==> config.mk <==
export PLATFORM = asap7
export DESIGN_NAME = vend_sequencer
export DESIGN_NICKNAME = d
export VERILOG_FILES = /design/src/rtl/vend_pkg.sv /design/src/rtl/vend_timer.sv /design/src/rtl/vend_sequencer.sv
export SDC_FILE = /design/constraint.sdc
export NUM_CORES = 1
export LEC_CHECK = 0
export BUFFER_PORTS_ARGS = -buffer_cell BUFx2_ASAP7_75t_R
export CORE_ASPECT_RATIO = 0.7
export CORE_MARGIN = 1.5
export CORE_UTILIZATION = 58
export CORNER = WC
export DETAILED_ROUTE_END_ITERATION = 10
export PLACE_DENSITY_LB_ADDON = 0.08
export SLEW_MARGIN = 10
export SYNTH_ARGS = -nofsm -noshare
export SYNTH_HDL_FRONTEND = slang
export SYNTH_SLANG_ARGS = --single-unit
==> constraint.sdc <==
# times in ps, capacitances in fF
create_clock -name clk -period 600 [get_ports clk]
set_input_delay 90 -clock clk [delete_from_list [all_inputs] [get_ports clk]]
set_output_delay 90 -clock clk [all_outputs]
set_load 10 [all_outputs]
==> src/rtl/vend_pkg.sv <==
// vend_pkg: shared cash codes, FSM state encoding and note values for the vending sequencer
package vend_pkg;
    typedef enum logic [1:0] {
        CASH_NONE = 2'b00,
        CASH_10   = 2'b01,
        CASH_20   = 2'b10,
        CASH_BAD  = 2'b11
    } cash_t;
    typedef enum logic [1:0] {
        ST_IDLE,
        ST_COLLECT,
        ST_VEND,
        ST_PAYOUT
    } state_t;
    localparam logic [6:0] NOTE_10 = 7'd10;
    localparam logic [6:0] NOTE_20 = 7'd20;
    function automatic logic [6:0] note_value(input logic [1:0] code);
        return code == CASH_10 ? NOTE_10 : code == CASH_20 ? NOTE_20 : 7'd0;
    endfunction
endpackage

==> src/rtl/vend_timer.sv <==
// vend_timer: idle-cycle counter; expired is high on the TIMEOUT_CYC-th consecutive enabled cycle
// Ports: clk, rst (async active-low), clear (restart count), enable (count this cycle), expired
module vend_timer #(
    parameter int TIMEOUT_CYC = 1000
) (
    input  logic clk,
    input  logic rst,
    input  logic clear,
    input  logic enable,
    output logic expired
);
    localparam int W = $clog2(TIMEOUT_CYC + 1);
    localparam logic [W-1:0] LAST = W'(TIMEOUT_CYC - 1);
    logic [W-1:0] r_cnt;
    always_ff @(posedge clk or negedge rst)
        if (!rst)
            r_cnt <= '0;
        else if (clear)
            r_cnt <= '0;
        else if (enable)
            r_cnt <= r_cnt + 1'b1;
    assign expired = enable && r_cnt == LAST;
endmodule

==> src/rtl/vend_sequencer.sv <==
// vend_sequencer: note-collecting vending FSM with dispense handshake and Rs10 coin change payout
// Ports: clk, rst (async active-low), cash (note code), cancel, disp_done, hopper_ready ->
//        dispense (held until disp_done), coin_out / reject (one-cycle pulses), busy, credit (rupees)
module vend_sequencer import vend_pkg::*; #(
    parameter int PRICE       = 30,
    parameter int MAX_CREDIT  = 90,
    parameter int TIMEOUT_CYC = 1000
) (
    input  logic       clk,
    input  logic       rst,
    input  logic [1:0] cash,
    input  logic       cancel,
    input  logic       disp_done,
    input  logic       hopper_ready,
    output logic       dispense,
    output logic       coin_out,
    output logic       reject,
    output logic       busy,
    output logic [6:0] credit
);
    localparam logic [6:0] PRICE_C = 7'(PRICE);
    localparam logic [7:0] MAX_C   = 8'(MAX_CREDIT);
    state_t     r_state, w_state_nxt;
    logic [6:0] r_credit, w_credit_nxt;
    logic       r_coin_out, r_reject, w_coin_nxt, w_reject_nxt;
    logic [7:0] w_sum;
    logic       w_accept, w_timeout, w_tmr_clear, w_tmr_en;
    assign w_sum = {1'b0, r_credit} + {1'b0, note_value(cash)};
    // Notes are taken only while collecting below price; a same-cycle cancel wins over the note.
    assign w_accept = (cash == CASH_10 || cash == CASH_20) && w_sum <= MAX_C &&
                      (r_state == ST_IDLE || (r_state == ST_COLLECT && r_credit < PRICE_C && !cancel));
    assign w_tmr_clear = w_accept || r_state != ST_COLLECT;
    assign w_tmr_en    = r_state == ST_COLLECT && !w_accept;
    vend_timer #(.TIMEOUT_CYC(TIMEOUT_CYC)) u_timer (
        .clk     (clk),
        .rst     (rst),
        .clear   (w_tmr_clear),
        .enable  (w_tmr_en),
        .expired (w_timeout)
    );
    always_comb begin
        w_state_nxt  = r_state;
        w_credit_nxt = r_credit;
        w_coin_nxt   = 1'b0;
        w_reject_nxt = cash != CASH_NONE && !w_accept;
        case (r_state)
            ST_IDLE: begin
                w_state_nxt  = w_accept ? ST_COLLECT : ST_IDLE;
                w_credit_nxt = w_accept ? w_sum[6:0] : r_credit;
            end
            ST_COLLECT: begin
                w_state_nxt  = r_credit >= PRICE_C ? ST_VEND :
                               (cancel || w_timeout) ? ST_PAYOUT : ST_COLLECT;
                w_credit_nxt = w_accept ? w_sum[6:0] : r_credit;
            end
            ST_VEND: begin
                w_state_nxt  = disp_done ? ST_PAYOUT : ST_VEND;
                w_credit_nxt = disp_done ? r_credit - PRICE_C : r_credit;
            end
            default: begin
                w_state_nxt  = r_credit == 7'd0 ? ST_IDLE : ST_PAYOUT;
                w_coin_nxt   = r_credit != 7'd0 && hopper_ready;
                w_credit_nxt = w_coin_nxt ? r_credit - NOTE_10 : r_credit;
            end
        endcase
    end
    always_ff @(posedge clk or negedge rst)
        if (!rst) begin
            r_state    <= ST_IDLE;
            r_credit   <= '0;
            r_coin_out <= 1'b0;
            r_reject   <= 1'b0;
        end else begin
            r_state    <= w_state_nxt;
            r_credit   <= w_credit_nxt;
            r_coin_out <= w_coin_nxt;
            r_reject   <= w_reject_nxt;
        end
    assign dispense = r_state == ST_VEND;
    assign busy     = r_state != ST_IDLE;
    assign coin_out = r_coin_out;
    assign reject   = r_reject;
    assign credit   = r_credit;
endmodule
==> asap7_excerpts/config.mk <==
# Excerpt of asap7/config.mk
# A value set with ?= is a default, which the design's own settings replace.
export DONT_USE_CELLS          = *x1p*_ASAP7* *xp*_ASAP7*
export DONT_USE_CELLS          += SDF* ICG*
export PLACE_DENSITY ?= 0.60
export MIN_ROUTING_LAYER       ?= M2
export MIN_CLK_ROUTING_LAYER   ?= M4
export MAX_ROUTING_LAYER       ?= M7
==> asap7_excerpts/tech.lef <==
# Excerpt of asap7/lef/asap7_tech_1x_201209.lef
LAYER M1
  TYPE ROUTING ;
  DIRECTION VERTICAL ;
  PITCH 0.036 ;
  WIDTH 0.018 ;
END M1
LAYER M2
  TYPE ROUTING ;
  DIRECTION HORIZONTAL ;
  WIDTH 0.018 ;
  PITCH 0.045 0.036 ;
END M2
LAYER M3
  TYPE ROUTING ;
  DIRECTION VERTICAL ;
  PITCH 0.036 ;
  WIDTH 0.018 ;
END M3
LAYER M4
  TYPE ROUTING ;
  DIRECTION HORIZONTAL ;
  PITCH 0.048 ;
  WIDTH 0.024 ;
END M4
LAYER M5
  TYPE ROUTING ;
  DIRECTION VERTICAL ;
  PITCH 0.048 ;
  WIDTH 0.024 ;
END M5
LAYER M6
  TYPE ROUTING ;
  DIRECTION HORIZONTAL ;
  PITCH 0.064 ;
  WIDTH 0.032 ;
END M6
LAYER M7
  TYPE ROUTING ;
  DIRECTION VERTICAL ;
  PITCH 0.064 ;
  WIDTH 0.032 ;
  TYPE ROUTING ;
  DIRECTION VERTICAL ;
END M7
# Excerpt of asap7/lef/asap7sc7p5t_28_R_1x_220121a.lef
SITE asap7sc7p5t
  CLASS CORE ;
  SIZE 0.054 BY 0.270 ;
END asap7sc7p5t
==> asap7_excerpts/setRC.tcl <==
# Excerpt of asap7/setRC.tcl
# kohm/um and fF/um, for estimates until the routed wires are extracted.
set_layer_rc -layer M2 -resistance 4.62311E-02 -capacitance 1.84542E-01
set_layer_rc -layer M3 -resistance 3.63251E-02 -capacitance 1.53955E-01
set_layer_rc -layer M4 -resistance 2.03083E-02 -capacitance 1.89434E-01
set_layer_rc -layer M5 -resistance 1.93005E-02 -capacitance 1.71593E-01
set_layer_rc -layer M6 -resistance 1.18619E-02 -capacitance 1.76146E-01
set_layer_rc -layer M7 -resistance 1.25311E-02 -capacitance 1.47030E-01
set_wire_rc -signal -resistance 3.23151E-02 -capacitance 1.73323E-01
set_wire_rc -clock -resistance 5.13971E-02 -capacitance 1.44549E-01
==> asap7_excerpts/cells.lib <==
/* Excerpt of the cell library that the flow read, with its values unchanged. Cells: for some kinds
   of gate, the type with the most instances after synthesis of run 1. Some cells of the worst setup
   path after layout of run 1 are included. Delay tables are given for some arcs of that path, cut
   to the rows and columns near its slews and loads. Of an arc's conditions, only those that set its
   delay on the path are kept. The other tables are samples, cut to their first index points. Units
   and nominal conditions, the same in each file, are given once. Other cells, attributes and tables
   are omitted. */
/* asap7/lib/NLDM/asap7sc7p5t_AO_RVT_SS_nldm_211120.lib.gz */
library (asap7sc7p5t_AO_RVT_SS_nldm_211120) {
  delay_model : table_lookup;
  capacitive_load_unit (1,ff);
  leakage_power_unit : "1pW";
  time_unit : "1ps";
  voltage_unit : "1V";
  input_threshold_pct_fall : 50;
  input_threshold_pct_rise : 50;
  nom_temperature : 100;
  nom_voltage : 0.63;
  output_threshold_pct_fall : 50;
  output_threshold_pct_rise : 50;
  slew_lower_threshold_pct_fall : 10;
  slew_lower_threshold_pct_rise : 10;
  slew_upper_threshold_pct_fall : 90;
  slew_upper_threshold_pct_rise : 90;
  operating_conditions (PVT_0P63V_100C) {
    process : 1;
    temperature : 100;
    voltage : 0.63;
  }
  cell (AO21x1_ASAP7_75t_R) {
    area : 0.08748;
    leakage_power () {
      value : 1595.57;
    }
    pin (Y) {
      direction : output;
      function : "(A1 * A2) + (B)";
      max_capacitance : 46.08;
    }
    pin (A1) {
      direction : input;
      capacitance : 0.514506;
      rise_capacitance : 0.514506;
      fall_capacitance : 0.50706;
    }
    pin (A2) {
      direction : input;
      capacitance : 0.528252;
      rise_capacitance : 0.528014;
      fall_capacitance : 0.528252;
    }
    pin (B) {
      direction : input;
      capacitance : 0.529141;
      rise_capacitance : 0.525341;
      fall_capacitance : 0.529141;
    }
  }
}
/* asap7/lib/NLDM/asap7sc7p5t_INVBUF_RVT_SS_nldm_220122.lib.gz */
library (asap7sc7p5t_INVBUF_RVT_SS_nldm_211120) {
  lu_table_template (delay_template_7x7_x1) {
    variable_1 : input_net_transition;
    variable_2 : total_output_net_capacitance;
  }
  cell (BUFx2_ASAP7_75t_R) {
    area : 0.0729;
    pin (Y) {
      direction : output;
      function : "A";
      max_capacitance : 92.16;
      timing () {
        related_pin : "A";
        timing_sense : positive_unate;
        timing_type : combinational;
        cell_rise (delay_template_7x7_x1) {
          index_1 ("20, 40");
          index_2 ("5.76, 11.52");
          values ( \
            "44.8399, 63.53", \
            "51.6744, 70.2806" \
          );
        }
      }
    }
    pin (A) {
      direction : input;
      capacitance : 0.5065;
      rise_capacitance : 0.5065;
      fall_capacitance : 0.506375;
    }
  }
  cell (INVx1_ASAP7_75t_R) {
    area : 0.04374;
    leakage_power () {
      value : 707.158;
    }
    pin (Y) {
      direction : output;
      function : "!A";
      max_capacitance : 46.08;
      timing () {
        related_pin : "A";
        timing_sense : negative_unate;
        timing_type : combinational;
        cell_fall (delay_template_7x7_x1) {
          index_1 ("80, 160, 320");
          index_2 ("0.72, 1.44, 2.88");
          values ( \
            "24.2246, 32.2549, 44.0278", \
            "32.7812, 43.8698, 60.0924", \
            "43.8774, 59.4999, 82.2933" \
          );
        }
      }
    }
    pin (A) {
      direction : input;
      capacitance : 0.578766;
      rise_capacitance : 0.578766;
      fall_capacitance : 0.578112;
    }
  }
}
/* asap7/lib/NLDM/asap7sc7p5t_OA_RVT_SS_nldm_211120.lib.gz */
library (asap7sc7p5t_OA_RVT_SS_nldm_211120) {
  lu_table_template (delay_template_7x7_x1) {
    variable_1 : input_net_transition;
    variable_2 : total_output_net_capacitance;
  }
  cell (OA21x2_ASAP7_75t_R) {
    area : 0.10206;
    pin (Y) {
      direction : output;
      function : "(A1 * B) + (A2 * B)";
      max_capacitance : 92.16;
      timing () {
        related_pin : "B";
        timing_sense : positive_unate;
        timing_type : combinational;
        when : "(A1 * !A2)";
        cell_fall (delay_template_7x7_x1) {
          index_1 ("10, 20, 40");
          index_2 ("1.44, 2.88, 5.76");
          values ( \
            "26.643, 31.1295, 38.8608", \
            "30.3804, 34.8714, 42.6134", \
            "37.3183, 41.8519, 49.6834" \
          );
        }
      }
    }
    pin (A1) {
      direction : input;
      capacitance : 0.513005;
      rise_capacitance : 0.508331;
      fall_capacitance : 0.513005;
    }
    pin (A2) {
      direction : input;
      capacitance : 0.542924;
      rise_capacitance : 0.542924;
      fall_capacitance : 0.542145;
    }
    pin (B) {
      direction : input;
      capacitance : 0.531608;
      rise_capacitance : 0.531608;
      fall_capacitance : 0.525547;
    }
  }
}
/* asap7/lib/NLDM/asap7sc7p5t_SEQ_RVT_SS_nldm_220123.lib */
library (asap7sc7p5t_SEQ_RVT_SS_nldm_220123) {
  lu_table_template (delay_template_7x7) {
    variable_1 : input_net_transition;
    variable_2 : total_output_net_capacitance;
  }
  power_lut_template (passive_power_template_7x1) {
    variable_1 : input_transition_time;
  }
  cell (DFFASRHQNx1_ASAP7_75t_R) {
    area : 0.37908;
    leakage_power () {
      value : 4004.39;
    }
    pin (QN) {
      direction : output;
      function : "IQN";
      max_capacitance : 46.08;
      timing () {
        related_pin : "CLK";
        timing_sense : non_unate;
        timing_type : rising_edge;
        cell_rise (delay_template_7x7) {
          index_1 ("40, 80");
          index_2 ("0.72, 1.44");
          values ( \
            "87.9139, 96.0466", \
            "98.813, 106.946" \
          );
        }
      }
    }
    pin (CLK) {
      direction : input;
      capacitance : 0.433982;
      rise_capacitance : 0.433982;
      fall_capacitance : 0.433396;
      internal_power () {
        when : "(!D * !RESETN * !SETN * !QN)";
        rise_power (passive_power_template_7x1) {
          index_1 ("5, 10");
          values ( \
            "0.212268, 0.210696" \
          );
        }
      }
    }
    pin (D) {
      direction : input;
      capacitance : 0.527811;
      rise_capacitance : 0.527811;
      fall_capacitance : 0.521693;
    }
    pin (RESETN) {
      direction : input;
      capacitance : 0.704025;
      rise_capacitance : 0.704025;
      fall_capacitance : 0.701066;
    }
    pin (SETN) {
      direction : input;
      capacitance : 1.02641;
      rise_capacitance : 1.02641;
      fall_capacitance : 1.0259;
    }
    ff (IQN,IQNN) {
      clear : "!SETN";
      clocked_on : "CLK";
      next_state : "!D";
      preset : "!RESETN";
    }
  }
}
/* asap7/lib/NLDM/asap7sc7p5t_SIMPLE_RVT_SS_nldm_211120.lib.gz */
library (asap7sc7p5t_SIMPLE_RVT_SS_nldm_211120) {
  lu_table_template (delay_template_7x7_x1) {
    variable_1 : input_net_transition;
    variable_2 : total_output_net_capacitance;
  }
  cell (AND3x4_ASAP7_75t_R) {
    area : 0.20412;
    pin (Y) {
      direction : output;
      function : "(A * B * C)";
      max_capacitance : 184.32;
      timing () {
        related_pin : "A";
        timing_sense : positive_unate;
        timing_type : combinational;
        cell_rise (delay_template_7x7_x1) {
          index_1 ("80, 160");
          index_2 ("2.88, 5.76");
          values ( \
            "57.0267, 63.645", \
            "70.5323, 77.2831" \
          );
        }
      }
    }
    pin (A) {
      direction : input;
      capacitance : 0.929651;
      rise_capacitance : 0.929185;
      fall_capacitance : 0.929651;
    }
    pin (B) {
      direction : input;
      capacitance : 0.88764;
      rise_capacitance : 0.88764;
      fall_capacitance : 0.854746;
    }
    pin (C) {
      direction : input;
      capacitance : 0.919501;
      rise_capacitance : 0.919501;
      fall_capacitance : 0.884543;
    }
  }
  cell (NOR2x2_ASAP7_75t_R) {
    area : 0.1458;
    pin (Y) {
      direction : output;
      function : "(!A * !B)";
      max_capacitance : 92.16;
      timing () {
        related_pin : "A";
        timing_sense : negative_unate;
        timing_type : combinational;
        cell_rise (delay_template_7x7_x1) {
          index_1 ("40, 80, 160");
          index_2 ("5.76, 11.52");
          values ( \
            "37.4009, 55.7783", \
            "45.5612, 66.0357", \
            "55.9576, 81.1861" \
          );
        }
      }
    }
    pin (A) {
      direction : input;
      capacitance : 1.81013;
      rise_capacitance : 1.75854;
      fall_capacitance : 1.81013;
    }
    pin (B) {
      direction : input;
      capacitance : 1.92722;
      rise_capacitance : 1.92722;
      fall_capacitance : 1.9247;
    }
  }
  cell (OR5x1_ASAP7_75t_R) {
    area : 0.11664;
    pin (Y) {
      direction : output;
      function : "(A) + (B) + (C) + (D) + (E)";
      max_capacitance : 46.08;
      timing () {
        related_pin : "A";
        timing_sense : positive_unate;
        timing_type : combinational;
        cell_fall (delay_template_7x7_x1) {
          index_1 ("40, 80");
          index_2 ("0.72, 1.44, 2.88");
          values ( \
            "65.0015, 72.0665, 83.26", \
            "74.7448, 81.8318, 93.0257" \
          );
        }
      }
    }
    pin (A) {
      direction : input;
      capacitance : 0.483058;
      rise_capacitance : 0.483058;
      fall_capacitance : 0.480976;
    }
    pin (B) {
      direction : input;
      capacitance : 0.434739;
      rise_capacitance : 0.428503;
      fall_capacitance : 0.434739;
    }
    pin (C) {
      direction : input;
      capacitance : 0.433194;
      rise_capacitance : 0.425076;
      fall_capacitance : 0.433194;
    }
    pin (D) {
      direction : input;
      capacitance : 0.434474;
      rise_capacitance : 0.424912;
      fall_capacitance : 0.434474;
    }
    pin (E) {
      direction : input;
      capacitance : 0.47167;
      rise_capacitance : 0.461119;
      fall_capacitance : 0.47167;
    }
  }
}
-- After elaboration in Yosys (flattened, before gate mapping)
Index checks and enable logic that the tools add are counted.
- add/subtract/negate cells: 4
- multiply operators: 0
- divide/modulo/power cells: 0
- order comparisons: 3
- equal/unequal tests: 8
- shifts and indexed selects: 0
- muxes and demuxes: 15
- bitwise logic cells: 0
- reductions and logical operators: 24
- operators with widths (operator ; number):
    $mux 7 ; 3
    $mux 10 ; 2
    $pmux 7 s2 ; 1
    $add 10x1->10 const B ; 1
    $eq 10x10->1 const B ; 1
    $mux 5 ; 2
    $add 7x5->8 ; 1
    $le 8x7->1 const B ; 1
    $logic_and 1x1->1 ; 8
    $ge 7x5->1 const B ; 1
    $logic_not 7->1 ; 1
    $lt 7x5->1 const B ; 1
    $reduce_bool 7->1 ; 1
    $sub 7x4->7 const B ; 1
    $sub 7x5->7 const B ; 1
    $mux 2 ; 3
    $pmux 2 s3 ; 1
    $reduce_bool 2->1 ; 3
    $eq 2x1->1 const B ; 2
    $eq 2x2->1 const B ; 2
    $logic_or 1x1->1 ; 4
    $ne 2x1->1 const B ; 2
    $mux 1 ; 3
    $reduce_and 3->1 ; 1
    6 further kinds ; 7
- register bits: 21
- bits in latches: 0
- RAM bits: 0
- ROM bits: 0
- output and inout port bits: 11
- memories kept: 0

-- Logic depth before layout (Yosys ltp)
Gate-level depths: netlist of run 1.
- depth after elaboration: 14
- mapped depth: 9

-- By module
Synthesis of run 1 repeated with hierarchy kept, for this count alone.
- cell total of the unflattened synthesis: 169
- area, all modules: 22.103 µm²
- modules (own cells, without submodules) (module ; instances ; cells each ; area an instance (µm²) ; seq. area each (µm²)):
    vend_sequencer ; 1 ; 121 ; 14.405 ; 3.791
    vend_timer ; 1 ; 48 ; 7.698 ; 3.791

-- Least setup slack after synthesis of run 1
Ideal clock, no wire load.
- kind: register -> register
- start: register r_credit[3] (netlist: credit[3])
- end: register r_credit[3] (netlist: credit[3])
- setup time: 38.0 ps
- arrival time: 504.4 ps
- data required time: 562.0 ps
- path slack: 57.6 ps
- stages on the path, launching flop included: 9
- clock period less this slack: 542.4 ps
- cells stage by stage: DFFASRHQNx1 BUFx2 INVx1 OR4x1 AO21x1 AND5x1 OA31x2 AO32x1 XNOR2x1
- word-level cells in the longest chain between the ends: 7
- elaborated cells on any way between the ends: 19
- classes of those cells: add/sub: 3; order compare: 2; eq/ne: 1; mux: 4; reduce/logical: 9
- RTL lines (element ; RTL line ; RTL):
    from (decl) ; vend_sequencer.sv:24 ; logic [6:0] r_credit, w_credit_nxt;
    from (signal assigned) ; vend_sequencer.sv:75 ; r_credit <= w_credit_nxt;
    parallel branches: the longest is 7 deep, another holds $add 7x5->8 ; - ;
Several ways; the timed one is not identified. The select of a mux whose other input is x is not followed.
A chain may end at the register's enable or synchronous reset.

-- Final worst setup path of run 1
- start: register r_credit[2] (netlist: credit[2])
- end: register u_timer.r_cnt[5]
- word-level cells in the longest chain between the ends: 8
- elaborated cells on any way between the ends: 13
- classes of those cells: add/sub: 1; order compare: 2; mux: 1; reduce/logical: 9
- RTL lines (element ; RTL line ; RTL):
    parallel branches: the longest is 4 deep, another holds $add 7x5->8 ; - ;
    $logic_and 1x1->1 * ; vend_sequencer.sv:30 ; assign w_accept = (cash == CASH_10 || cash == CASH_20) && w_sum <= MAX_C &&
    $logic_not 1->1 ; vend_sequencer.sv:33 ; assign w_tmr_en = r_state == ST_COLLECT && !w_accept;
    $logic_and 1x1->1 ; vend_sequencer.sv:33 ;
    $reduce_bool 2->1 (no source line) ; - ;
    to (signal assigned) ; vend_timer.sv:21 ; r_cnt <= r_cnt + 1'b1;
    to (decl) ; vend_timer.sv:14 ; logic [W-1:0] r_cnt;
Mark *: on every way between the ends.

-- Cells and area after synthesis of run 1, for the excerpt's cell types
- cells by type (cell ; number ; area (µm²)):
    DFFASRHQNx1 ; 20 ; 7.582
    INVx1 ; 17 ; 0.744
    AO21x1 ; 14 ; 1.225
    AND3x4 ; 7 ; 1.429
    BUFx2 ; 7 ; 0.510
    NOR2x2 ; 1 ; 0.146
    OR5x1 ; 1 ; 0.117
    OA21x2 ; 1 ; 0.102
    types not in the excerpt (26) ; 83 ; 9.200
    all cells ; 151 ; 21.054

-- Worst setup path after layout of run 1, arc by arc
Loads are pin plus wire capacitance. Wire resistance can move a delay away from a plain table lookup.
- kind: register -> register
- launch clock arrival: 67.9 ps
- arcs (cell ; pins ; edge in and out ; input wire delay (ps) ; slew at the input (ps) ; load (fF) ; cell delay (ps) ; arrival at the output (ps)):
    DFFASRHQNx1 ; CLK to QN ; rise to rise ; 0.0 ; 52.4 ; 1.17 ; 96.4 ; 164.3
    BUFx2 ; A to Y ; rise to rise ; 0.1 ; 36.8 ; 10.32 ; 64.4 ; 228.7
    INVx1 ; A to Y ; rise to fall ; 2.0 ; 82.8 ; 2.55 ; 41.7 ; 272.5
    OR5x1 ; A to Y ; fall to fall ; 0.3 ; 45.8 ; 0.79 ; 67.1 ; 339.8
    OA21x2 ; B to Y ; fall to fall ; 0.1 ; 26.4 ; 0.89 ; 30.9 ; 370.7
    AND5x1 ; E to Y ; fall to fall ; 0.1 ; 15.0 ; 1.07 ; 39.5 ; 410.4
    OA31x2 ; A2 to Y ; fall to fall ; 0.1 ; 17.5 ; 7.76 ; 57.7 ; 468.2
    NOR2x2 ; A to Y ; fall to rise ; 2.7 ; 55.0 ; 11.33 ; 58.4 ; 529.3
    AND3x4 ; A to Y ; rise to rise ; 1.1 ; 94.0 ; 0.55 ; 54.0 ; 584.4
- arrival time: 584.4 ps
- data required time: 642.1 ps
- path slack: 57.7 ps

==> out/metrics.cfg, run 1 <==
[clock_network]
cts_tree = built
cts.path.max_buffers = 2
cts_setup_buffers = 0
clk_latency_ps = 68
cts_sinks = 20
cts_root_buf = BUFx2
path_clk_slew_ps = 52
cts_inserted_buffers = 3
postCtsResizedCells = 0
ctsHtreeMaxLevel = 1
hold_buffers = 0

[global_routing]
track_usage = 0.0592
overflow = 0
grt_pass1_wl_um = 636
grt_pass1_vias = 1351
grt_max_degree = 21

[sta]
setup_slack_ps = 57.7
rsz0062_at_grt = no
setup-violations-final = 0
period_needed_ps = 542
max_slew_margin = 0.527
fin_crit_sh = 0.904
fmax_mhz = 1840
drv_slew = 0
hold_viol = 0
fin_setup_tns_ps = 0
tightest_slew_ps = 151
whs_ps = 29.1
skew_ps = 6.60

[worst_setup_path]
worst_setup_path_end_kind = register
r2r_slack_ps = 58
crit_path_start_kind = register
arrival_ps = 584
required_ps = 642
crit_type = register to register
path_max_fanout = 12
timing.rr.start = credit[2]$_DFFE_PN0P_
regToRegEndpoint = u_timer.r_cnt[5]$_DFF_PN0_
reg2reg_depth = 8

[drt]
routed_wirelength_um = 389
dr_wl_m4_um = 43
routed_via_density = 6.68
dr.pass1.iters = 2
post-route-drc-count = 0
wire_per_inst_um = 1.74
final_antenna_net_count = 0
vias = 1489
drtIter0Drc = 30
wl_m3_um = 189
wl_m2_um = 150

[layout]
insertedDiodeCount = 0
regArea_um2 = 7.58
instances_no_fill = 223
multi_input_area_um2 = 11.7
syn2layout_area_growth_pct = 14.4
fin_area_um2 = 24.1
nets = 195
nFillCells = 189
post-route-util = 0.690
drive_gt1_frac = 0.337

[synth]
synth.distinct_cells = 34
synth.avg_cell_area_um2 = 0.139
ys_seq_area_frac = 0.360
synth_top_area_frac = 0.360
ys_warn_count = 1
synth_area_leader_cell = DFFASRHQNx1
synth-seq-cells = 20
postSynthCellCount = 151
netlist_area_um2 = 21.1
synth_top_cells_by_area = DFFASRHQNx1 (36%), AND3x4 (6.8%), AO21x1 (5.8%)
async_flop_share = 1.00
synthFlopType = DFFASRHQNx1

[power]
power_mw = 0.190
peakVddDrop_mv = 2.13
power_density_mw_per_mm2 = 7880
p_leak_nw = 242

[floorplanning]
initial_core_util = 0.603
ios = 18
die-height_um = 8.04
dieArea_um2 = 82.0
core-area_um2 = 34.9
rows = 18
die_width_um = 10.2

[placed_design]
place_ws_ps = 62.2
gp_congestion = 0.548
placed_area_um2 = 23.7
io_buffers = 16
hpwl_um = 309
place_inst = 219

[outcome]
status = finished, final reports clean

[run]
max-cap-violations = 0

[min_path]
hp-class = primary input to asynchronous set/reset pin

[registers in the layout, indices dropped and copies added, names as in the netlist]
register and count:
u_timer.r_cnt 10, credit 6, r_state 2, coin_out 1, reject 1
[critical path, stage by stage (launching register included)]
cell,delay [ps]
DFFASRHQNx1,96
BUFx2,64
INVx1,42
OR5x1,67
OA21x2,31
AND5x1,40
OA31x2,58
NOR2x2,58
AND3x4,54
[cells in the final DEF, fill, tap and decap left out, drive strengths merged, types with 5 or more instances in the layout]
cell	count
DFFASRHQN	20
NAND2	12
OR4	5
AO21	14
BUF	27
TIEHI	20
OR3	9
AND3	13
XNOR2	6
AND2	9
OR2	5
AO32	5
INV	17
[where the power goes]
group          total, mW  switching [mW]  leakage [nW]  internal (mW)
clock             0.0175         0.00912          6.13        0.00840
combinational      0.129          0.0769           192         0.0523
sequential        0.0427         0.00637          43.6         0.0363
[area by class of cell]
type	instances	share of cell area
multi-input cells	102	0.487
flip-flops and latches	20	0.315
repair buffers	23	0.0696
well taps	36	0.0436
tie cells	21	0.0381
inverters	17	0.0309
clock buffers	4	0.0163
[kinds of logic (layout without fill, tap and decap cells)]
kind of cell               after synthesis  in the layout  synth area share
other                                    2             21           0.00416
adders and majority gates                1              1           0.00623
DFF                                     20             20             0.360
AOI/OAI and AO/OA                       34             34             0.177
xor gates and xnor gates                10             10            0.0796
and+or+nand+nor                         57             57             0.294
buffers and inverters                   27             44            0.0789
[synth_stat cells, types with 5 or more instances]
| master | n |
|---|---|
| OR2x2 | 5 |
| AND2x2 | 6 |
| AO32x1 | 5 |
| AND3x4 | 7 |
| BUFx2 | 7 |
| AND3x1 | 5 |
| NAND2x1 | 12 |
| DFFASRHQNx1 | 20 |
| INVx1 | 17 |
| AO21x1 | 14 |
| OR4x1 | 5 |
| XNOR2x1 | 5 |
| OR3x1 | 9 |
[how the worst max path moves through the flow]
stage | start | to | slack, ps | cells past startpoint
2_1_floorplan | credit[3]$_DFFE_PN0P_ | credit[3]$_DFFE_PN0P_ | 58 | 8
3_3_place_gp | cash[0] | u_timer.r_cnt[2]$_DFF_PN0_ | 73 | 8
3_5_place_dp | cash[0] | u_timer.r_cnt[4]$_DFF_PN0_ | 62 | 8
4_1_cts | credit[2]$_DFFE_PN0P_ | u_timer.r_cnt[5]$_DFF_PN0_ | 62 | 8
5_1_grt | credit[2]$_DFFE_PN0P_ | u_timer.r_cnt[5]$_DFF_PN0_ | 36 | 8
6_report | credit[2]$_DFFE_PN0P_ | u_timer.r_cnt[5]$_DFF_PN0_ | 58 | 8
[per-layer routing]
metal	GRT usage	share of wire	up-vias
M7	0	0	-
M3	0.113	0.49	90
M4	0.0218	0.11	11
M5	0.00958	0.015	0
M1	-	-	560
M2	0.145	0.39	828
M6	0	0	0
No activity file was read; power rests on OpenSTA's default activity.
==> inputs of run 2 (changes only) <==
--- a/config.mk
+++ b/config.mk
@@ -5,10 +5,11 @@
 export SDC_FILE = /design/constraint.sdc
 export NUM_CORES = 1
 export LEC_CHECK = 0
+export ABC_AREA = 1
 export BUFFER_PORTS_ARGS = -buffer_cell BUFx2_ASAP7_75t_R
 export CORE_ASPECT_RATIO = 0.7
-export CORE_MARGIN = 1.5
-export CORE_UTILIZATION = 58
+export CORE_MARGIN = 1
+export CORE_UTILIZATION = 60
 export CORNER = WC
 export DETAILED_ROUTE_END_ITERATION = 10
 export PLACE_DENSITY_LB_ADDON = 0.08
==> out/metrics.cfg, run 2 <==
[outcome]
status = finished, final reports clean

[floorplanning]
die_width_um = 10.1
ios = 18
dieArea_um2 = 78.0
core-area_um2 = 43.7
rows = 20
initial_core_util = 0.635
die-height_um = 7.69

[power]
peakVddDrop_mv = 2.86
p_leak_nw = 277
power_density_mw_per_mm2 = 8720

[layout]
syn2layout_area_growth_pct = 10.0
post-route-util = 0.699
nets = 265
multi_input_area_um2 = 17.1
insertedDiodeCount = 0
final_cell_mix = INVx1 (28), NAND2x1 (28), BUFx2 (26), NOR2x1 (23)
drive_gt1_frac = 0.280
largest_reg_flops = 10
regArea_um2 = 7.58
nFillCells = 242
top_register = u_timer.r_cnt

[global_routing]
track_usage = 0.0785
busiest_layer = M2
grt_pass1_vias = 1716
grt_use_m2 = 0.212
grt_pass1_wl_um = 780
use_m4 = 0.0299
gr-usage-m3 = 0.135
overflow = 0
grt_max_degree = 21

[clock_network]
postCtsResizedCells = 0
clk_latency_ps = 71
cts.path.max_buffers = 2
cts_root_buf = BUFx2
cts_sinks = 20
ctsHtreeMaxLevel = 1
path_clk_slew_ps = 57
cts_inserted_buffers = 3
hold_buffers = 0
cts_setup_buffers = 0
cts_tree = built

[placed_design]
hpwl_um = 401
gp_congestion = 0.554
io_buffers = 16

[synth]
synth.distinct_cells = 38
synth_common_cells = INVx1 (28), NAND2x1 (28), NOR2x1 (23), DFFASRHQNx1 (20), OAI21x1 (15)
synthFlopType = DFFASRHQNx1
ys_seq_area_frac = 0.273
synth_top_cells_by_area = DFFASRHQNx1 (27%), NAND2x1 (8.8%), NOR2x1 (7.2%)
synth_area_leader_cell = DFFASRHQNx1
ys_warn_count = 1
async_flop_share = 1.00
synth_top_area_frac = 0.273
synth-seq-cells = 20
synth.avg_cell_area_um2 = 0.127
postSynthCellCount = 218
netlist_area_um2 = 27.8

[sta]
rsz0062_at_grt = no
fin_setup_tns_ps = 0
drv_slew = 0
fin_crit_sh = 0.941
tightest_slew_ps = 140
whs_ps = 24.4
max_slew_margin = 0.564
skew_ps = 9.69
hold_viol = 0
fmax_mhz = 1770
setup-violations-final = 0
period_needed_ps = 564

[min_path]
hp-class = primary input to asynchronous set/reset pin

[worst_setup_path]
cpMostUsedCell = OAI21x1
max_stage_delay_ps = 155
cp_cell_sequence = INVx6 -> AOI21x1 -> NOR2x2 -> NAND2x2 -> OAI21x1 -> NAND2x2 -> OAI21x1 -> INVx2 -> OAI21x1 -> BUFx2 -> AOI21x1 -> XOR2x2
arrival_ps = 606
path_max_fanout = 7
cp_num_buf_inv = 3
slowest_stage = DFFASRHQNx1
crit_type = register to register
r2r_slack_ps = 36
cpLargestDelayFamily = flip-flops
worst_setup_path_end_kind = register
required_ps = 642
crit_path_start_kind = register

[drt]
drtIter0Drc = 17
wire_per_inst_um = 1.59
vias = 1864
post-route-drc-count = 0
dr.pass1.iters = 2
routed_via_density = 6.28
final_antenna_net_count = 0
routed_wirelength_um = 472

[run]
max-cap-violations = 0

run 2: kinds of logic after synthesis:
group,count (synthesis),synth area share
AND/OR/NAND/NOR,105,0.403
AO/OA/AOI/OAI,41,0.165
flip-flops,20,0.273
other,2,0.00315
XOR/XNOR,8,0.0462
buffers and inverters,42,0.110
run 2: where the power goes:
part	switching (mW)	leakage [nW]	total [mW]	internal, mW
clock network	0.00954	3.89	0.0142	0.00461
logic	0.132	232	0.205	0.0731
registers	0.0108	41.7	0.0475	0.0366
total	0.152	277	0.267	0.114
run 2: metal layers:
metal  up-vias  routed length, µm
M1         749                  -
M2         996                203
M3         108                202
M4          11                 58
M5           0                  8
M6           0                  0
M7           -                  0
run 2: path summary, 6_finish.rpt:
| path | start | endpoint | cells after the start |
|---|---|---|---|
| min | rst | u_timer.r_cnt[6]$_DFF_PN0_ | 1 |
| min reg2reg | u_timer.r_cnt[8]$_DFF_PN0_ | r_state[1]$_DFF_PN0_ | 2 |
| max in group asynchronous | rst | u_timer.r_cnt[3]$_DFF_PN0_ | 1 |
| max reg2reg | credit[3]$_DFFE_PN0P_ | credit[1]$_DFFE_PN0P_ | 12 |
| min in group clk | hopper_ready | coin_out$_DFF_PN0_ | 4 |
| max | credit[3]$_DFFE_PN0P_ | credit[1]$_DFFE_PN0P_ | 12 |
run 2: worst reg2reg max path, stage delays in order (launching register included):
cell         delay (ps)
DFFASRHQNx1         155
INVx6                34
AOI21x1              27
NOR2x2               36
NAND2x2              18
OAI21x1              42
NAND2x2              26
OAI21x1              32
INVx2                17
OAI21x1              16
BUFx2                55
AOI21x1              24
XOR2x2               53
run 2: through the flow:
step / cell area, µm² / worst slack, ps / power [mW] / std cells
4_1_cts: 30.6 / 33.5 / 0.267 / 297
3_5_place_dp: 30.3 / 41.0 / 0.253 / 293
6_report: 30.6 / 35.7 / 0.267 / 297
2_1_floorplan: 28.6 / 50.6 / 0.232 / 237
3_3_place_gp: 30.3 / 47.7 / 0.252 / 293
5_1_grt: 30.6 / 10.3 / 0.277 / 297
run 2: area by class of cell:
class	count	share of cell area
tie	21	0.0300
tap	40	0.0381
inverter	35	0.0610
sequential	20	0.248
clock inverter	1	0.00238
timing repair buffer	23	0.0548
multi-input combinational	154	0.558
clock buffer	3	0.00715
==> inputs of run 3 (changes only) <==
--- a/config.mk
+++ b/config.mk
@@ -9,7 +9,7 @@
 export BUFFER_PORTS_ARGS = -buffer_cell BUFx2_ASAP7_75t_R
 export CORE_ASPECT_RATIO = 0.7
 export CORE_MARGIN = 1
-export CORE_UTILIZATION = 60
+export CORE_UTILIZATION = 65
 export CORNER = WC
 export DETAILED_ROUTE_END_ITERATION = 10
 export PLACE_DENSITY_LB_ADDON = 0.08
==> constraint.sdc (replaced) <==
# times in ps, capacitances in fF
create_clock -name clk -period 650 [get_ports clk]
set_input_delay 97.5 -clock clk [delete_from_list [all_inputs] [get_ports clk]]
set_output_delay 97.5 -clock clk [all_outputs]
set_load 10 [all_outputs]
==> out/metrics.cfg, run 3 (synthesis results as in run 2) <==
[outcome]
status = finished, final reports clean

[layout]
drive_gt1_frac = 0.272
final_cell_mix = INVx1 (28), NAND2x1 (28), NOR2x1 (23), BUFx2 (23)
largest_reg_flops = 10
nets = 262
syn2layout_area_growth_pct = 9.39
insertedDiodeCount = 0
nFillCells = 206
top_register = u_timer.r_cnt

[power]
power_mw = 0.248
power_density_mw_per_mm2 = 8160
peakVddDrop_mv = 2.82
p_leak_nw = 276

[sta]
max_slew_margin = 0.567
hold_viol = 0
tightest_slew_ps = 139
drv_slew = 0
fin_setup_tns_ps = 0
period_needed_ps = 593
skew_ps = 7.32
setup_slack_ps = 57.1
fmax_mhz = 1690
rsz0062_at_grt = no
fin_crit_sh = 0.912
setup-violations-final = 0

[drt]
routed_via_density = 6.53
routed_wirelength_um = 472
wire_per_inst_um = 1.62
drtIter0Drc = 29
final_antenna_net_count = 0
dr.pass1.iters = 3
post-route-drc-count = 0
vias = 1908

[run]
max-cap-violations = 0

[clock_network]
postCtsResizedCells = 0
cts_inserted_buffers = 3
cts_root_buf = BUFx2
cts_setup_buffers = 0
cts.path.max_buffers = 2
cts_tree = built
cts_sinks = 20
hold_buffers = 0
clk_latency_ps = 69
path_clk_slew_ps = 53
ctsHtreeMaxLevel = 1

[global_routing]
overflow = 0
grt_max_degree = 21
track_usage = 0.0821
grt_pass1_vias = 1681
grt_pass1_wl_um = 797

[worst_setup_path]
crit_type = register to register
required_ps = 691
path_max_fanout = 8
crit_path_start_kind = register
arrival_ps = 634
worst_setup_path_end_kind = register

[floorplanning]
initial_core_util = 0.697
core-area_um2 = 39.9
rows = 19
die_width_um = 9.82
dieArea_um2 = 73.3
die-height_um = 7.47
ios = 18

[placed_design]
io_buffers = 16
place_ws_ps = 61.6
gp_congestion = 0.571
hpwl_um = 397

[min_path]
hp-class = primary input to asynchronous set/reset pin

==> run 3: layout make-up <==
class	instances	area, µm²	area share
Clock buffer	4	0.394	0.0129
Inverter	35	1.87	0.0614
Sequential cell	20	7.58	0.249
Timing Repair Buffer	20	1.46	0.0480
Multi-Input combinational cell	154	17.1	0.562
Tie cell	21	0.919	0.0302
Tap cell	38	1.11	0.0365
==> run 3: worst max-delay path, cell delays in order (launching register included) <==
cell         delay, ps
DFFASRHQNx1        140
INVx4               42
AOI21x1             37
NOR2x2              35
NAND2x2             24
OAI21x1             32
NAND2x2             30
OAI21x1             25
INVx2               17
OAI21x1             51
AOI21x1             68
NAND2x1             36
NAND2x2             24
==> run 3: power breakdown <==
group | switching (mW) | total [mW] | leakage (nW) | internal, mW
Combinational | 0.121 | 0.187 | 228 | 0.0660
Clock | 0.00843 | 0.0162 | 6.13 | 0.00776
Sequential | 0.0108 | 0.0447 | 41.7 | 0.0338
Total | 0.140 | 0.248 | 276 | 0.108
==> run 3: routing by layer <==
layer,vias to the layer above,GRT usage,wire [µm]
M6,0,0,0
M5,0,0.0104,4
M1,743,-,-
M3,136,0.137,198
M4,10,0.0225,56
M2,1019,0.232,212
M7,-,0,0
==> run 3: stage by stage <==
step | std cells | cell area [µm²] | utilization | hold slack [ps]
global placement | 288 | 30.0 | 0.752 | 108
global route | 292 | 30.4 | 0.762 | 36.4
detailed placement | 288 | 30.0 | 0.752 | 107
finish | 292 | 30.4 | 0.762 | 33.9
CTS | 292 | 30.4 | 0.762 | 37.0
floorplan | 237 | 28.6 | - | 69.3
==> run 3: path summary, 6_finish.rpt <==
check                                                start                    endpoint  slack [ps]  cells past startpoint
worst max-delay path                 credit[4]$_DFFE_PN0P_       credit[2]$_DFFE_PN0P_          57                     12
worst min-delay path                                   rst       credit[4]$_DFFE_PN0P_          34                      1
worst max register to register       credit[4]$_DFFE_PN0P_       credit[2]$_DFFE_PN0P_          57                     12
worst min register to register  u_timer.r_cnt[8]$_DFF_PN0_        r_state[1]$_DFF_PN0_         101                      2
max in group asynchronous                              rst  u_timer.r_cnt[3]$_DFF_PN0_         575                      1
min in group clk                              hopper_ready          coin_out$_DFF_PN0_          79                      4
